File: src/rtl/pc_sequencer.sv
// Program-counter register and fetch-sequencing FSM. Drives the next-PC mux
// select, registers the mux result as the PC, and counts run cycles/retires.
module pc_sequencer #(
   parameter int             PW         = 8,
   parameter int             CW         = 16,
   parameter logic [PW-1:0]  START_ADDR = '0
) (
   input  logic          i_Clk,
   input  logic          i_Reset,
   input  logic          i_Start,
   input  logic          i_Stall,
   input  logic          i_Branch,
   input  logic          i_Cond,
   input  logic          i_Jump,
   input  logic          i_Halt,
   input  logic [PW-1:0] i_NextPc,
   output logic [1:0]    o_PcSel,
   output logic [PW-1:0] o_Pc,
   output logic          o_Busy,
   output logic          o_Done,
   output logic [CW-1:0] o_Cycles,
   output logic [CW-1:0] o_InstCount
);

   typedef enum logic [1:0] {IDLE = 2'd0, RUN = 2'd1, DONE = 2'd2} state_t;

   localparam logic [1:0] SEL_SEQ  = 2'b00;
   localparam logic [1:0] SEL_BR   = 2'b01;
   localparam logic [1:0] SEL_JMP  = 2'b10;
   localparam logic [1:0] SEL_HOLD = 2'b11;

   state_t state, state_nxt;

   logic run_adv;
   logic run_retire;
   logic cyc_sat;
   logic ins_sat;

   always_ff @(posedge i_Clk or posedge i_Reset) begin
      if (i_Reset) state <= IDLE;
      else         state <= state_nxt;
   end

   always_comb begin
      state_nxt = state;
      case (state)
         IDLE:    if (i_Start) state_nxt = RUN;
         RUN:     if (i_Halt)  state_nxt = DONE;
         DONE:    state_nxt = IDLE;
         default: state_nxt = IDLE;
      endcase
   end

   // Select priority in RUN: halt, stall, jump, taken branch, sequential.
   always_comb begin
      o_PcSel = SEL_HOLD;
      o_Busy  = (state == RUN);
      o_Done  = (state == DONE);
      if (state == RUN) begin
         if (i_Halt || i_Stall)      o_PcSel = SEL_HOLD;
         else if (i_Jump)            o_PcSel = SEL_JMP;
         else if (i_Branch && i_Cond) o_PcSel = SEL_BR;
         else                        o_PcSel = SEL_SEQ;
      end
   end

   assign run_adv    = (state == RUN) && !i_Halt && !i_Stall;
   assign run_retire = (state == RUN) && (i_Halt || !i_Stall);
   assign cyc_sat    = &o_Cycles;
   assign ins_sat    = &o_InstCount;

   always_ff @(posedge i_Clk or posedge i_Reset) begin
      if (i_Reset) begin
         o_Pc        <= '0;
         o_Cycles    <= '0;
         o_InstCount <= '0;
      end else if (state == IDLE) begin
         if (i_Start) begin
            o_Pc        <= START_ADDR;
            o_Cycles    <= '0;
            o_InstCount <= '0;
         end
      end else if (state == RUN) begin
         if (run_adv)                o_Pc        <= i_NextPc;
         if (!cyc_sat)               o_Cycles    <= o_Cycles + 1'b1;
         if (run_retire && !ins_sat) o_InstCount <= o_InstCount + 1'b1;
      end
   end

endmodule

File: config.mk
export PLATFORM = ihp-sg13g2
export DESIGN_NAME = pc_sequencer
export DESIGN_NICKNAME = d
export VERILOG_FILES = /design/src/rtl/pc_sequencer.sv
export SDC_FILE = /design/constraint.sdc
export NUM_CORES = 1
export LEC_CHECK = 0
export BUFFER_PORTS_ARGS = -buffer_cell sg13g2_buf_2
export CORE_MARGIN = 22
export CORE_UTILIZATION = 54
export DETAILED_ROUTE_END_ITERATION = 8
export GPL_TIMING_DRIVEN = 1
export PLACE_DENSITY_LB_ADDON = 0.1
export SETUP_SLACK_MARGIN = 0.3
export SLEW_MARGIN = 20
export SYNTH_ARGS = -nofsm -noshare
export SYNTH_HDL_FRONTEND = slang
export SYNTH_SLANG_ARGS = --single-unit
File: constraint.sdc
create_clock -name i_Clk -period 1.7 [get_ports i_Clk]
set_input_delay 0.17 -clock i_Clk [delete_from_list [all_inputs] [get_ports i_Clk]]
set_output_delay 0.17 -clock i_Clk [all_outputs]
set_load 0.005 [all_outputs]
# Yosys cells after proc, flatten, opt, wreduce, memory -nomap -nowiden
# Cells that the tools add are included.
# W data, S select, Z words.
# totals
regBits,42
input_bits,16
elab_cells,49
# op_classes
n_addsub,2
eq_ne,5
mux,18
n_reduce_logical,20
# op_table
op,count
$mux W16,7
$add A16 B1 Y16 const B,2
$mux W8,4
$reduce_and A16 Y1,2
$mux W2,5
$reduce_and A3 Y1,3
$reduce_bool A2 Y1,3
$logic_and A1 B1 Y1,5
$ne A2 B2 Y1 const B,2
$pmux W2 S2,1
$logic_not A1 Y1,3
$eq A2 B1 Y1 const B,1
$eq A2 B2 Y1 const B,1
$logic_not A2 Y1,1
$logic_or A1 B1 Y1,2
$ne A2 B1 Y1 const B,1
$reduce_and A2 Y1,1
$mux W1,1

# Longest topological paths before layout
# depth
ltp_word,7
ltp_mapped,8
depth_no_buf,7

# Worst setup path before layout
# Ideal clock, no wire load.
# synth_path
path_type,reg-to-reg
startpoint,register o_InstCount[2]
endpoint,register o_InstCount[10]
setup_ps,122
arrival_ps,1142
required_ps,1578
setup_slack_ps,436
stages_incl_launch_ff,7
path_buffers,1
path_cell_list,dfrbpq_1 > and4_1 > nand3_1 > or4_1 > buf_2 > nor3_1 > mux2_1
# synth_via
elab_chain_len,5
word_cells_on_any_way,9
cone_classes,add/sub: 1; mux: 3; reduce/logical: 5
# synth_rtl
element,line_no,rtl
start: declaration,22,output logic [CW-1:0] o_InstCount
start signal: assignment,86,if (run_retire && !ins_sat) o_InstCount <= o_InstCount + 1'b1;
"parallel branches: the longest is 5 deep, another holds $add A16 B1 Y16",-,
# Parallel ways; which one is timed is not known. The select of a mux whose other input is x is not followed.
# A chain may end at the register's enable or synchronous reset.

# Final worst setup path
# layout_path
startpoint,register o_Cycles[1]
endpoint,register o_Cycles[14]
# layout_via
elab_chain_len,4
word_cells_on_any_way,7
cone_classes,add/sub: 1; eq/ne: 1; mux: 3; reduce/logical: 2
# layout_rtl
element,line_no,rtl
start: declaration,21,"output logic [CW-1:0] o_Cycles,"
start signal: assignment,85,if (!cyc_sat) o_Cycles <= o_Cycles + 1'b1;
$add A16 B1 Y16,85,
$mux W16,85,
$mux W16,83,end else if (state == RUN) begin
$mux W16,77,end else if (state == IDLE) begin
# Parallel ways exist; a longest one is shown, timed or not. The select of a mux whose other input is x is not followed.

==> results.yml <==
hold_path:
  hold_class: "in2reg"
routing:
  drt-metal2-wl_mm: 4.236
  wl_metal4_um: 79
  route.detailed.wl_per_inst_um: 23.25
  vias_per_cell: 5.939
  vias: 2061
  wl_metal3_mm: 3.753
  drc_errors: 0
  postRouteAntennaNets: 0
  drtIter0Drc: 70
  drt_first_pass_iters: 4
  wirelength_mm: 8.068
cts:
  clk_path_buf_depth: 2
  numCtsBuffers: 9
  clk_pin_slew_ps: 40
  clock_latency_ps: 230
  cts_max_level: 3
  clock_sinks: 42
  cts_root_buffer: "buf_4"
  tritoncts: "done"
grt:
  antenna_found_initial: 0
  grt_max_degree: 9
  grt_pass1_vias: 2030
  grtUsageTotal_pct: 6.485
  grt_first_pass_wirelength_mm: 12.63
  grt-ovfl-total: 0
sta:
  hold_viol: 0
  finalSetupTns_ps: 0
  drv_fanout: 0
  setup_viol: 0
  layout_worst_path_cycle_share_pct: 78.77
  rsz0062_at_grt: "no"
  tightest_slew_ps: 329.0
  layout_setup_ws_ps: 360.9
  fmax_mhz: 746.8
  slew_viol_final: 0
  finClkSkew_ps: 3.930
  max-slew-margin-rel_pct: 86.88
  min_period_ps: 1339
power:
  power_density_nw_per_um2: 520.4
  p_leak_nw: 165.4
  ir_drop_v: 0.004665
yosys:
  synthFlopType: "dfrbpq_1"
  syn_inst: 250
  yosysMostFrequentCell: "dfrbpq_1"
  synth_top_area_share_pct: 50.79
  synth_cell_types: 31
  synth_top_cells_by_count: "42 x dfrbpq_1, 34 x nand2_1, 29 x o21ai_1, 17 x nor2_1, 16 x inv_1"
  synth_area_leader_cell: "dfrbpq_1"
  ys_seq_area_share_pct: 50.79
  synth_seq_cells: 42
  syn_area_um2: 4052
  synth-warning-count: 1
  synth_area_leaders: "dfrbpq_1 51%, o21ai_1 6.5%, nand2_1 6.1%"
  syn_area_per_cell_um2: 16.21
  synth_fp_nets: 266
finish:
  synthToLayoutAreaGrowth_pct: 20.87
  nFillCells: 370
  drive_gt1_share_pct: 23.63
  antenna_cells: 0
  final_net_count: 359
floorplan:
  die_width_um: 130.6
  core_um2: 7185
  die_y_um: 130.6
  dieArea_um2: 17060
  initial_core_util_pct: 56.39
  io_pins: 60
  nWellTaps: 0
  fp-row-count: 22
setup_path:
  worstSetupEndpoint: "o_Cycles[14]"
  r2r_slack_ps: 360
  cp-end-kind: "register"
  crit_path_start: "o_Cycles[1]"
  path_max_fanout: 8
  rr_startpoint: "o_Cycles[1]"
  worstPathArrival_ps: 1440
  setup.worst_path.class: "reg2reg"
  timing.rr.end: "o_Cycles[14]"
  r2r.worst_path.cells: 6
  required_ps: 1800
  critPathLaunchType: "register"
flow_run:
  drv_cap: 0
placement:
  io_buffers: 59
  gp_congestion: 0.5542
  hpwl_mm: 6.186
  dp_slack_ps: 310.0
outcome:
  status: "complete, no violations"
[cell usage in the layout, fill, tap and decap left out, types with 2 or more instances in the layout]
master,synthesis,layout
or2_1,4,4
and3_1,2,2
a21o_1,5,5
a22oi_1,6,6
nand2_2,2,2
nand2b_1,3,3
buf_4,0,10
nor4_1,2,2
nor3_1,10,10
o21ai_1,29,29
nor4_2,3,3
xor2_1,3,3
dfrbpq_1,42,41
nand3_1,15,15
a21oi_1,14,14
nand2_1,34,34
nor2_1,17,17
nand4_1,8,8
nor2b_1,2,2
and4_1,5,5
buf_1,4,26
mux2_1,7,7
nand3b_1,3,3
and2_1,5,5
buf_2,2,63
inv_1,16,22
[layer usage]
metal / GRT usage (%) / part of all wire (%) / up-vias
Metal2: 15.71 / 53 / 934
Metal5: 0 / 0 / -
Metal3: 10.81 / 47 / 26
Metal4: 0 / 0.98 / 0
Metal1: - / - / 1101
[cells by family after synthesis]
| group | share of synthesized area [%] |
|---|---|
| buffers and inverters | 4.658 |
| muxes | 3.135 |
| and+or+nand+nor | 27.18 |
| DFF | 50.79 |
| xor gates and xnor gates | 1.433 |
| AOI/OAI and AO/OA | 12.80 |
[where the power goes]
part | internal (mW) | switching [mW]
logic | 0.219 | 0.264
clock network | 0.205 | 0.230
registers | 1.53 | 0.0982
[how the worst min path moves through the flow]
stage / from / to / slack (ps) / depth (start not counted)
floorplan: i_Halt / state[0] / 250 / 1
global placement: o_Pc[7] / o_Pc[7] / 280 / 2
detailed placement: o_Pc[7] / o_Pc[7] / 280 / 2
CTS: i_NextPc[5] / o_Pc[5] / 90 / 3
global route: i_NextPc[4] / o_Pc[4] / 80 / 3
finish: i_NextPc[5] / o_Pc[5] / 100 / 3
[critical path, cell delays in order, from the launching register on]
cell and delay (ps):
dfrbpq_1 270, nand4_1 230, buf_1 140, nor4_2 210, buf_1 140, nand4_1 120, a22oi_1 110
[timing repair]
action | CTS | global route
setup buffers | 1 | 9
hold buffers | 0 | 0
setup endpoints to repair | 4 | 14
pin swaps | 2 | 6
gates resized for setup | 1 | 2
[layout make-up]
class | count | area, um^2 | share of cell area [%]
clock buffers | 9 | 130.6 | 2.668
clock inverters | 6 | 32.66 | 0.6669
inverters | 17 | 94.35 | 1.927
multi-input cells | 183 | 1805 | 36.87
flip-flops and latches | 42 | 2059 | 42.05
repair buffers | 90 | 774.7 | 15.82
[flip-flops by register name (all words and copies together), names as in the netlist]
register	flops
o_Cycles	16
o_InstCount	16
o_Pc	8
state	2
[per-stage QoR]
| stage | instances | area, um^2 | power, mW | hold WS (ps) | util [%] |
|---|---|---|---|---|---|
| final | 347 | 4897 | 2.548 | 99.45 | 68.16 |
| after global placement | 322 | 4647 | 2.123 | 281.9 | 64.67 |
| after detailed placement | 322 | 4647 | 2.133 | 284.8 | 64.67 |
| after global routing | 347 | 4897 | 2.664 | 82.56 | 68.16 |
| after CTS | 338 | 4819 | 2.569 | 90.33 | 67.07 |
| after floorplan | 250 | 4052 | 1.931 | 252.6 | - |
Note: power is estimated with default switching activity, not from simulation.
